## config.mk

```make
export PLATFORM = ihp-sg13g2
export DESIGN_NAME = serial_subtractor_flat
export DESIGN_NICKNAME = d
export VERILOG_FILES = /design/src/rtl/serial_subtractor_if.sv /design/src/rtl/serial_subtractor.sv /design/src/flat_wrapper.sv
export SDC_FILE = /design/constraint.sdc
export NUM_CORES = 1
export LEC_CHECK = 0
export CAP_MARGIN = 20
export CORE_MARGIN = 20
export CORE_UTILIZATION = 48
export DETAILED_ROUTE_END_ITERATION = 8
export DONT_BUFFER_PORTS = 1
export PLACE_DENSITY = 0.66
export SLEW_MARGIN = 20
export SYNTH_ARGS = -nofsm -noshare
export SYNTH_HDL_FRONTEND = slang
export SYNTH_SLANG_ARGS = --single-unit
```

## constraint.sdc

```tcl
create_clock -name clk -period 1.15 [get_ports clk]
set_input_delay 0.345 -clock clk [delete_from_list [all_inputs] [get_ports clk]]
set_output_delay 0.345 -clock clk [all_outputs]
set_load 0.02 [all_outputs]
```

## src/rtl/serial_subtractor_if.sv

```systemverilog
// rtl/serial_subtractor_if.sv - start/done handshake and operand/result bundle for the serial subtractor
interface serial_subtractor_if #(
    parameter int WIDTH = 8
);
    logic             start;
    logic [WIDTH-1:0] a;
    logic [WIDTH-1:0] b;
    logic             busy;
    logic             done;
    logic [WIDTH-1:0] diff;
    logic             borrow_out;
    logic             overflow;

    modport master (
        output start, a, b,
        input  busy, done, diff, borrow_out, overflow
    );

    modport slave (
        input  start, a, b,
        output busy, done, diff, borrow_out, overflow
    );
endinterface

```

## src/rtl/serial_subtractor.sv

```systemverilog
// rtl/serial_subtractor.sv - bit-serial two's-complement subtractor (a - b, LSB first) with start/done handshake
module serial_subtractor #(
    parameter int WIDTH = 8
) (
    input  logic                 clk,
    input  logic                 rst_n,
    serial_subtractor_if.slave   bus
);
    localparam int CW = (WIDTH > 1) ? $clog2(WIDTH) : 1;

    localparam logic [1:0] ST_IDLE  = 2'd0;
    localparam logic [1:0] ST_SHIFT = 2'd1;
    localparam logic [1:0] ST_DONE  = 2'd2;

    logic [1:0]       state_q, state_d;
    logic [WIDTH-1:0] opa_q, opa_d;
    logic [WIDTH-1:0] opb_q, opb_d;
    logic [WIDTH-1:0] res_q, res_d;
    logic             carry_q, carry_d;
    logic [CW-1:0]    count_q, count_d;
    logic             a_msb_q, a_msb_d;
    logic             b_msb_q, b_msb_d;
    logic [WIDTH-1:0] diff_q, diff_d;
    logic             borrow_q, borrow_d;
    logic             ovf_q, ovf_d;

    // Single full-adder cell: opb already holds ~b and carry starts at 1, so this forms a + ~b + 1.
    logic sum_bit;
    logic carry_nxt;
    assign sum_bit   = opa_q[0] ^ opb_q[0] ^ carry_q;
    assign carry_nxt = (opa_q[0] & opb_q[0]) | (opa_q[0] & carry_q) | (opb_q[0] & carry_q);

    logic last_bit;
    assign last_bit = (count_q == CW'(WIDTH - 1));

    // Next-state logic: capture operands in IDLE, shift one bit per cycle, publish results on the final bit.
    always_comb begin
        state_d  = state_q;
        opa_d    = opa_q;
        opb_d    = opb_q;
        res_d    = res_q;
        carry_d  = carry_q;
        count_d  = count_q;
        a_msb_d  = a_msb_q;
        b_msb_d  = b_msb_q;
        diff_d   = diff_q;
        borrow_d = borrow_q;
        ovf_d    = ovf_q;
        case (state_q)
            ST_IDLE: begin
                if (bus.start) begin
                    state_d = ST_SHIFT;
                    opa_d   = bus.a;
                    opb_d   = ~bus.b;
                    carry_d = 1'b1;
                    count_d = '0;
                    a_msb_d = bus.a[WIDTH-1];
                    b_msb_d = bus.b[WIDTH-1];
                end
            end
            ST_SHIFT: begin
                res_d   = {sum_bit, res_q[WIDTH-1:1]};
                opa_d   = opa_q >> 1;
                opb_d   = opb_q >> 1;
                carry_d = carry_nxt;
                count_d = count_q + 1'b1;
                if (last_bit) begin
                    state_d  = ST_DONE;
                    diff_d   = {sum_bit, res_q[WIDTH-1:1]};
                    // Final carry of a + ~b + 1 is the inverse of the unsigned borrow.
                    borrow_d = ~carry_nxt;
                    // Signed overflow only when operand signs differ and the result sign departs from a.
                    ovf_d    = (a_msb_q != b_msb_q) & (sum_bit != a_msb_q);
                end
            end
            ST_DONE: begin
                state_d = ST_IDLE;
            end
            default: begin
                state_d = ST_IDLE;
            end
        endcase
    end

    // State and datapath registers; reset aborts any operation immediately.
    always_ff @(posedge clk or negedge rst_n) begin
        if (!rst_n) begin
            state_q  <= ST_IDLE;
            opa_q    <= '0;
            opb_q    <= '0;
            res_q    <= '0;
            carry_q  <= 1'b0;
            count_q  <= '0;
            a_msb_q  <= 1'b0;
            b_msb_q  <= 1'b0;
            diff_q   <= '0;
            borrow_q <= 1'b0;
            ovf_q    <= 1'b0;
        end else begin
            state_q  <= state_d;
            opa_q    <= opa_d;
            opb_q    <= opb_d;
            res_q    <= res_d;
            carry_q  <= carry_d;
            count_q  <= count_d;
            a_msb_q  <= a_msb_d;
            b_msb_q  <= b_msb_d;
            diff_q   <= diff_d;
            borrow_q <= borrow_d;
            ovf_q    <= ovf_d;
        end
    end

    assign bus.busy       = (state_q == ST_SHIFT);
    assign bus.done       = (state_q == ST_DONE);
    assign bus.diff       = diff_q;
    assign bus.borrow_out = borrow_q;
    assign bus.overflow   = ovf_q;
endmodule

```

## src/flat_wrapper.sv

```systemverilog
// flat-port wrapper written by rule: the top's interface ports become plain ports
module serial_subtractor_flat 
#(
    parameter int WIDTH = 8
)
  (clk, rst_n, bus_start, bus_a, bus_b, bus_busy, bus_done, bus_diff, bus_borrow_out, bus_overflow);
  serial_subtractor_if #(.WIDTH(WIDTH)) bus_i ();
  input  logic clk;
  input  logic rst_n;
  input wire logic [$bits(bus_i.start)-1:0] bus_start;
  input wire logic [$bits(bus_i.a)-1:0] bus_a;
  input wire logic [$bits(bus_i.b)-1:0] bus_b;
  output wire logic [$bits(bus_i.busy)-1:0] bus_busy;
  output wire logic [$bits(bus_i.done)-1:0] bus_done;
  output wire logic [$bits(bus_i.diff)-1:0] bus_diff;
  output wire logic [$bits(bus_i.borrow_out)-1:0] bus_borrow_out;
  output wire logic [$bits(bus_i.overflow)-1:0] bus_overflow;
  assign bus_i.start = bus_start;
  assign bus_i.a = bus_a;
  assign bus_i.b = bus_b;
  assign bus_busy = bus_i.busy;
  assign bus_done = bus_i.done;
  assign bus_diff = bus_i.diff;
  assign bus_borrow_out = bus_i.borrow_out;
  assign bus_overflow = bus_i.overflow;
  serial_subtractor #(.WIDTH(WIDTH)) u_core (.clk(clk), .rst_n(rst_n), .bus(bus_i));
endmodule
```

==> flow_summary.toml, run 1 <==
[status]
status = "finished clean"

[cts]
cts_resized = 0
clockBufferDepth = 2
cts-buffers-inserted = 9
clock_latency_ns = 0.23
clock_sinks = 41
root_buffer = "buf_4"
cts_hold_buf = 0
htree_levels = 3
post-cts-setup-buffers = 0
clkTransAtPathRegs_ns = 0.04
cts_tree = "built"

[logic_synthesis]
syn_inst = 151
synth_top_area_frac = 0.603
synth_comb_area_leader = "multiplexers"
syn_nets = 170
synth_mux_area_frac = 0.185
syn_area_um2 = 3330
yosys.area_share.simple = 0.0768
synth_xor_xnor_area_share = 0.00872
synth_cell_types = 20
syn-mean-instance-area_um2 = 22.1
ys_ff_latch = 41
synth-compound-area-share = 0.0773
ys_seq_area_frac = 0.603
post_synth_main_area_contributors = "dfrbpq_1, mux2_1, o21ai_1"
yosysTopAreaCell = "dfrbpq_1"
yosys_warnings = 1

[finish]
area_growth_pct = 4.58
finalNetCount = 184
drive_gt1_frac = 0.0882
diodes = 0
final_util = 0.528

[timing]
slew_headroom = 0.901
fin_crit_sh = 0.913
fin_crit_ns = 1.05
setup_tns_ns = 0
hold_viol = 0
rsz0062_at_grt = "false"
worst_pin_slew_ns = 0.249
drv_fanout = 0
setup_viol = 0
clock_skew_ns = 0.00386
finalMaxSlewViolations = 0
max_freq_mhz = 952
setup_slack_ns = 0.100

[placement]
dp_hpwl_um = 3670
io_buffers = 0
gp_congestion = 0.501
pre_cts_slack_ns = 0.0859

[job]
drv_cap = 0

[floorplan]
core_um2 = 6590
dieArea_um2 = 15200
well_tap_count = 0
die_x_um = 123
num_rows = 21
ioPinCount = 31
initial_core_util = 0.505
die_height_um = 123

[route]
wl_metal3_um = 2020
postRouteAntennaNets = 0
dr_total_vias = 1102
first_pass_iters = 5
vias_per_cell = 6.48
drc = 0
dr_wl_metal4_um = 91
wl_per_cell_um = 29.7
wl_metal2_um = 2930
wirelength_um = 5050
drtIter0Drc = 52

[critical_path]
crit_path_max_fanout = 7
critPathCaptureType = "primary output"
cp.required_ns = 0.81
start_kind = "flop"
critical_path_class = "flop to primary output"
critPathArrivalTime_ns = 0.70
setup.worst_path.start = "u_core.state_q[1]"
r2r_start = "u_core.state_q[1]"

[worst_hold_path]
hold_path_class = "input port to asynchronous set/reset pin"

[pwr]
swShare = 0.239
leakagePower_nw = 211
power_frac_seq = 0.638
switching_power_mw = 1.21
clkPwrFrac = 0.124
internal_power_mw = 3.86
peakVddDrop_mv = 13.9
power_mw = 5.06
p_per_area_nw_per_um2 = 1450
combPwrFrac = 0.238

[grt]
grt_pass1_wl_um = 8060
grt_max_degree = 42
track_usage = 0.0493
grt_pass1_vias = 1188
overflow = 0
antenna_found_initial = 0
registers in the layout, summed over array words and instances (netlist names):
register               count
u_core.bus.diff            8
u_core.carry_q             1
u_core.count_q             3
u_core.state_q             2
u_core.opb_q               8
u_core.res_q               7
u_core.opa_q               8
u_core.b_msb_q             1
u_core.bus.overflow        1
u_core.bus.borrow_out      1
u_core.a_msb_q             1
layout by cell type, fill, tap and decap left out, drive strengths merged:
master	count
a21o	1
a21oi	8
a22oi	5
buf	20
dfrbpq	41
inv	15
mux2	34
nand2	11
nand2b	5
nand4	1
nor2	11
nor2b	1
nor3	2
o21ai	13
xnor2	2
final cells by class:
| cell class | instances | area [um^2] |
|---|---|---|
| sequential | 41 | 2010 |
| clock inverter | 7 | 38.1 |
| clock buffer | 9 | 131 |
| inverter | 8 | 45.4 |
| fill | 362 | 3110 |
| multi-input combinational | 94 | 1160 |
| timing repair buffer | 11 | 98.0 |
final timing paths:
path,cells past startpoint,slack [ns],end
max,2,0.10,bus_busy
min in group clk,1,0.24,u_core.b_msb_q
min,0,0.22,u_core.opb_q[3]
max in group asynchronous,0,0.90,u_core.bus.diff[6]
min reg2reg,2,0.29,u_core.opb_q[2]
max reg2reg,4,0.13,u_core.bus.diff[4]
synth_stat cells, drive strengths merged:
library cell and instances:
dfrbpq 41, nor2b 1, o21ai 13, nand4 1, a21oi 8, nand2b 5
mux2 34, inv 8, a21o 1, nand2 11, nor3 2, nor2 11
a22oi 5, buf 8, xnor2 2
stage by stage:
| step | cells | instance area [um^2] | hold slack [ns] |
|---|---|---|---|
| 2_1_floorplan | 151 | 3330 | 0.263 |
| 3_3_place_gp | 154 | 3310 | 0.273 |
| 3_5_place_dp | 154 | 3310 | 0.281 |
| 4_1_cts | 170 | 3480 | 0.218 |
| 5_1_grt | 170 | 3480 | 0.195 |
| 6_report | 170 | 3480 | 0.216 |
logic make-up after synthesis:
| kind of cell | after synthesis |
|---|---|
| DFF | 41 |
| buffers and inverters | 16 |
| xor gates and xnor gates | 2 |
| muxes | 34 |
| AOI/OAI and AO/OA | 27 |
| and+or+nand+nor | 31 |
worst max-delay path, cell delays in order (launching register included):
cell and delay (ns):
dfrbpq_1 0.19, nand2b_2 0.15, inv_2 0.13
power groups by stage:
stage	clock network, mW	registers, mW	logic [mW]
final	0.630	3.23	1.20
after global routing	0.699	3.30	1.33
after CTS	0.644	3.25	1.22
after detailed placement	0	3.27	1.20
after global placement	0	3.24	1.15
after floorplan	0	3.15	1.08
layer usage:
layer	track usage	up-vias	part of all wire
Metal1	-	586	-
Metal2	0.131	496	0.58
Metal3	0.0733	20	0.40
Metal4	0	0	0.018
Metal5	0	-	0
Note: power is estimated with default switching activity, not from simulation.
==> inputs of run 2 (changes only) <==
Settings changed: CTS_BUF_LIST set to sg13g2_buf_16.
==> run 2 against run 1 <==
  * Power up 20%
  * Sequential share of layout area down 4.2 points
  * Critical path depth unchanged
  * Fmax up 2.3%
  * Combinational power about the same
  * Final area up 7.9%
  * Wire length up 0.38%
  * Core utilization up 4.2 points
  * Via count down 1.2%
  * Count of clock-buffer cells in the layout unchanged
  * Clock power rose to 2.6 times the previous value
  * First-iteration DRC count up 27%
  * Critical endpoint is now bus_done
  * Largest power group unchanged
==> flow_summary.toml, run 2 (synthesized netlist as in run 1, its figures left out) <==
[cts]
post-cts-setup-buffers = 0
clock_sinks = 41
root_buffer = "buf_16"
clockBufferDepth = 2
cts_hold_buf = 0
cts_resized = 0
clock_latency_ns = 0.16
cts_tree = "built"
cts-buffers-inserted = 9
htree_levels = 3
clkTransAtPathRegs_ns = 0.02

[floorplan]
initial_core_util = 0.505
ioPinCount = 31
num_rows = 21
die_height_um = 123
core_um2 = 6590
die_x_um = 123
well_tap_count = 0
dieArea_um2 = 15200

[job]
drv_cap = 0

[critical_path]
setup.worst_path.start = "u_core.state_q[0]"
crit_path_max_fanout = 7
rrSetupSlack_ns = 0.13
critPathCaptureType = "primary output"
r2r_start = "u_core.state_q[1]"
crit_chain = "buf_1 > nor2_1"
cpPeakStageDelay_ns = 0.20
path_delay_family = "simple AND/OR/NAND/NOR gates"
start_kind = "flop"
crit_path_top_delay_cell = "nor2_1"
cp.required_ns = 0.81
critical_path_class = "flop to primary output"
crit_buf_inv = 1
critPathArrivalTime_ns = 0.68

[route]
wirelength_um = 5070
drc = 0
wl_metal3_um = 1970
wl_per_cell_um = 29.8
wl_metal2_um = 3050
first_pass_iters = 4
vias_per_cell = 6.41
dr_wl_metal4_um = 53
dr_total_vias = 1089
drtIter0Drc = 66
postRouteAntennaNets = 0

[timing]
max_freq_mhz = 974
whs_ns = 0.285
fin_crit_ns = 1.03
slew_headroom = 0.895
fin_crit_sh = 0.893
setup_slack_ns = 0.123
setup_viol = 0
rsz0062_at_grt = "false"
drv_fanout = 0
finalMaxSlewViolations = 0
setup_tns_ns = 0
worst_pin_slew_ns = 0.264
clock_skew_ns = 0.00229
hold_viol = 0

[grt]
overflow = 0
grt_pass1_wl_um = 8040
track_usage = 0.0492
antenna_found_initial = 0
grt_pass1_vias = 1182
grt_max_degree = 42

[finish]
layout_commonest_cell = "dfrbpq_1"
final_cell_mix = "dfrbpq_1, mux2_1, inv_1"
final_cell_area_um2 = 3760
final_cell_count_no_fill = 170
drive_gt1_frac = 0.0824
area_growth_pct = 12.8
finalNetCount = 184
diodes = 0

[placement]
dpl-instance-area_um2 = 3310
dp_hpwl_um = 3670
io_buffers = 0
pre_cts_slack_ns = 0.0859
gp_congestion = 0.501
placed_cells = 154

[pwr]
p_per_area_nw_per_um2 = 1610
leakagePower_nw = 205
peakVddDrop_mv = 6.23

[status]
status = "finished clean"

[worst_hold_path]
hold_path_class = "input port to asynchronous set/reset pin"
run 2: area by class of cell:
type	count	area, um^2
clock buffers	9	408
clock inverters	7	38.1
fillers	335	2830
inverters	8	45.4
multi-input cells	94	1160
flip-flops and latches	41	2010
repair buffers	11	98.0
run 2: worst reg2reg max path, stage delays in order, from the launching register on:
cell and delay, ns:
dfrbpq_1 0.18, nand2b_2 0.15, nor3_2 0.25, buf_8 0.16, mux2_1 0.16
run 2: path summary, 6_finish.rpt:
| kind | to | depth (start not counted) |
|---|---|---|
| min in group clk | u_core.opb_q[2] | 2 |
| max in group asynchronous | u_core.opa_q[4] | 0 |
| hold reg to reg | u_core.opb_q[2] | 2 |
| setup / recovery | bus_done | 2 |
| hold / removal | u_core.opb_q[3] | 0 |
| setup reg to reg | u_core.bus.diff[4] | 4 |
run 2: power breakdown:
group	internal [mW]	total [mW]	switching, mW
registers	2.85	3.24	0.389
clock network	1.15	1.62	0.462
logic	0.708	1.20	0.493
run 2: layer usage:
layer   GRT usage  part of all wire
Metal2      0.141              0.60
Metal3     0.0657              0.39
Metal4          0             0.010
Metal5          0                 0
run 2: metrics by stage:
stage / util / power [mW]
after floorplan: - / 4.24
after global placement: 0.502 / 4.40
after detailed placement: 0.502 / 4.47
after CTS: 0.570 / 6.12
after global routing: 0.570 / 6.33
final: 0.570 / 6.06
==> inputs of run 3 (changes only) <==
==> constraint.sdc (replaced) <==
create_clock -name clk -period 1.3 [get_ports clk]
set_input_delay 0.39 -clock clk [delete_from_list [all_inputs] [get_ports clk]]
set_output_delay 0.39 -clock clk [all_outputs]
set_load 0.05 [all_outputs]
==> run 3 against run 2 <==
  * Worst hold slack worse by 0.00081 ns
  * Highest routed layer unchanged
  * Critical path type unchanged
  * Clock power is 12% lower
  * Sequential power is 6.8% lower
==> flow_summary.toml, run 3 (synthesized netlist as in run 1, its figures left out) <==
[grt]
grt_pass1_wl_um = 7780
use_metal3 = 0.0743
antenna_found_initial = 0
grt_max_degree = 42
grt_pass1_vias = 1204
track_usage = 0.0464
use_metal4 = 0
grt.busiest_layer = "Metal2"
use_metal2 = 0.116
overflow = 0

[floorplan]
dieArea_um2 = 15200
ioPinCount = 31
die_height_um = 123
initial_core_util = 0.505
die_x_um = 123
num_rows = 21
core_um2 = 6590
well_tap_count = 0

[timing]
slew_headroom = 0.901
max_freq_mhz = 863
setup_tns_ns = 0
fin_crit_ns = 1.16
fin_crit_sh = 0.891
whs_ns = 0.284
clock_skew_ns = 0.00206
setup_viol = 0
drv_fanout = 0
finalMaxSlewViolations = 0
hold_viol = 0
worst_pin_slew_ns = 0.248
rsz0062_at_grt = "false"

[cts]
clock_sinks = 41
cts-buffers-inserted = 9
cts_hold_buf = 0
clock_latency_ns = 0.16
root_buffer = "buf_16"
clkTransAtPathRegs_ns = 0.02
cts_tree = "built"
htree_levels = 3
post-cts-setup-buffers = 0
clockBufferDepth = 2

[finish]
area_growth_pct = 14.5
finalNetCount = 186
final_cell_mix = "dfrbpq_1, mux2_1, inv_1"
drive_gt1_frac = 0.110
diodes = 0
layout_commonest_cell = "dfrbpq_1"
fillCellCount = 341

[critical_path]
critical_path_class = "flop to primary output"
reg2reg_to = "u_core.bus.diff[4]"
cpPeakStageDelay_ns = 0.18
r2r_start = "u_core.state_q[1]"
critPathArrivalTime_ns = 0.77
cp.required_ns = 0.91
crit_path_max_fanout = 7
crit_chain = "buf_1 > inv_1 > nor2_1 > buf_2"
critPathCaptureType = "primary output"
rrSetupSlack_ns = 0.26
crit_path_top_delay_cell = "dfrbpq_1"
reg2regPathDepth = 4
start_kind = "flop"

[placement]
io_buffers = 0
gp_congestion = 0.506
dp_hpwl_um = 3480

[status]
status = "finished clean"

[route]
wl_per_cell_um = 28.2
wirelength_um = 4850
drtIter0Drc = 40
vias_per_cell = 6.32
first_pass_iters = 4
postRouteAntennaNets = 0
drc = 0
dr_total_vias = 1087

[worst_hold_path]
worstHoldStart = "u_core.opb_q[6]"
holdPathStages = 2
hold-path-endpoint = "u_core.opb_q[6]"
hold_path_class = "flop to flop"

[job]
drv_cap = 0

[pwr]
peakVddDrop_mv = 7.69
p_per_area_nw_per_um2 = 1460
leakagePower_nw = 201
==> run 3: changes by cell type in the layout (fill, tap and decap cells not counted), sizes merged <==
| cell | previous run | this run |
|---|---|---|
| buf | 20 | 22 |
==> run 3: cell type report <==
cell class,instances,area [um^2],area share
clock inverter,7,38.1,0.00999
multi-input combinational,94,1160,0.304
inverter,8,45.4,0.0119
timing repair buffer,13,156,0.0409
clock buffer,9,408,0.107
sequential,41,2010,0.526
==> run 3: worst max-delay path, delay by kind of cell, from the launching register on <==
kind          cells  cell delay (ns)
flops             1             0.18
simple gates      1             0.07
buf+inv           3             0.36
==> run 3: power by group <==
part	switching, mW	internal, mW
Sequential	0.493	2.52
Clock	0.410	1.02
Combinational	0.453	0.686
Total	1.36	4.23
==> run 3: how the worst max path moves through the flow <==
stage                            to              start  cells after the start  slack [ns]
floorplan                  bus_busy  u_core.state_q[1]                      4        0.28
global placement           bus_done  u_core.state_q[1]                      4        0.27
detailed placement  u_core.opb_q[4]          bus_start                      5        0.24
CTS                        bus_done  u_core.state_q[1]                      4        0.08
global route               bus_done  u_core.state_q[1]                      4        0.07
finish                     bus_done  u_core.state_q[1]                      4        0.14
==> run 3: stage by stage <==
step                instances  utilization  setup WS (ns)  total power, mW  area [um^2]
floorplan                 151            -          0.281             3.93         3330
global placement          156        0.511          0.273             4.14         3370
detailed placement        156        0.511          0.240             4.18         3370
CTS                       172        0.579         0.0764             5.64         3810
global route              172        0.579         0.0684             5.83         3820
finish                    172        0.579          0.141             5.59         3820
==> run 3: repair_timing <==
item / CTS / global route
resized for setup: 0 / 1
hold endpoints to repair: 0 / 0
setup endpoints to repair: 0 / 1
==> run 3: routing by layer <==
metal | wire (um) | vias up | share of wire
Metal1 | - | 589 | -
Metal2 | 2760 | 495 | 0.57
Metal3 | 2080 | 3 | 0.43
Metal4 | 8 | 0 | 0.0016
Metal5 | 0 | - | 0
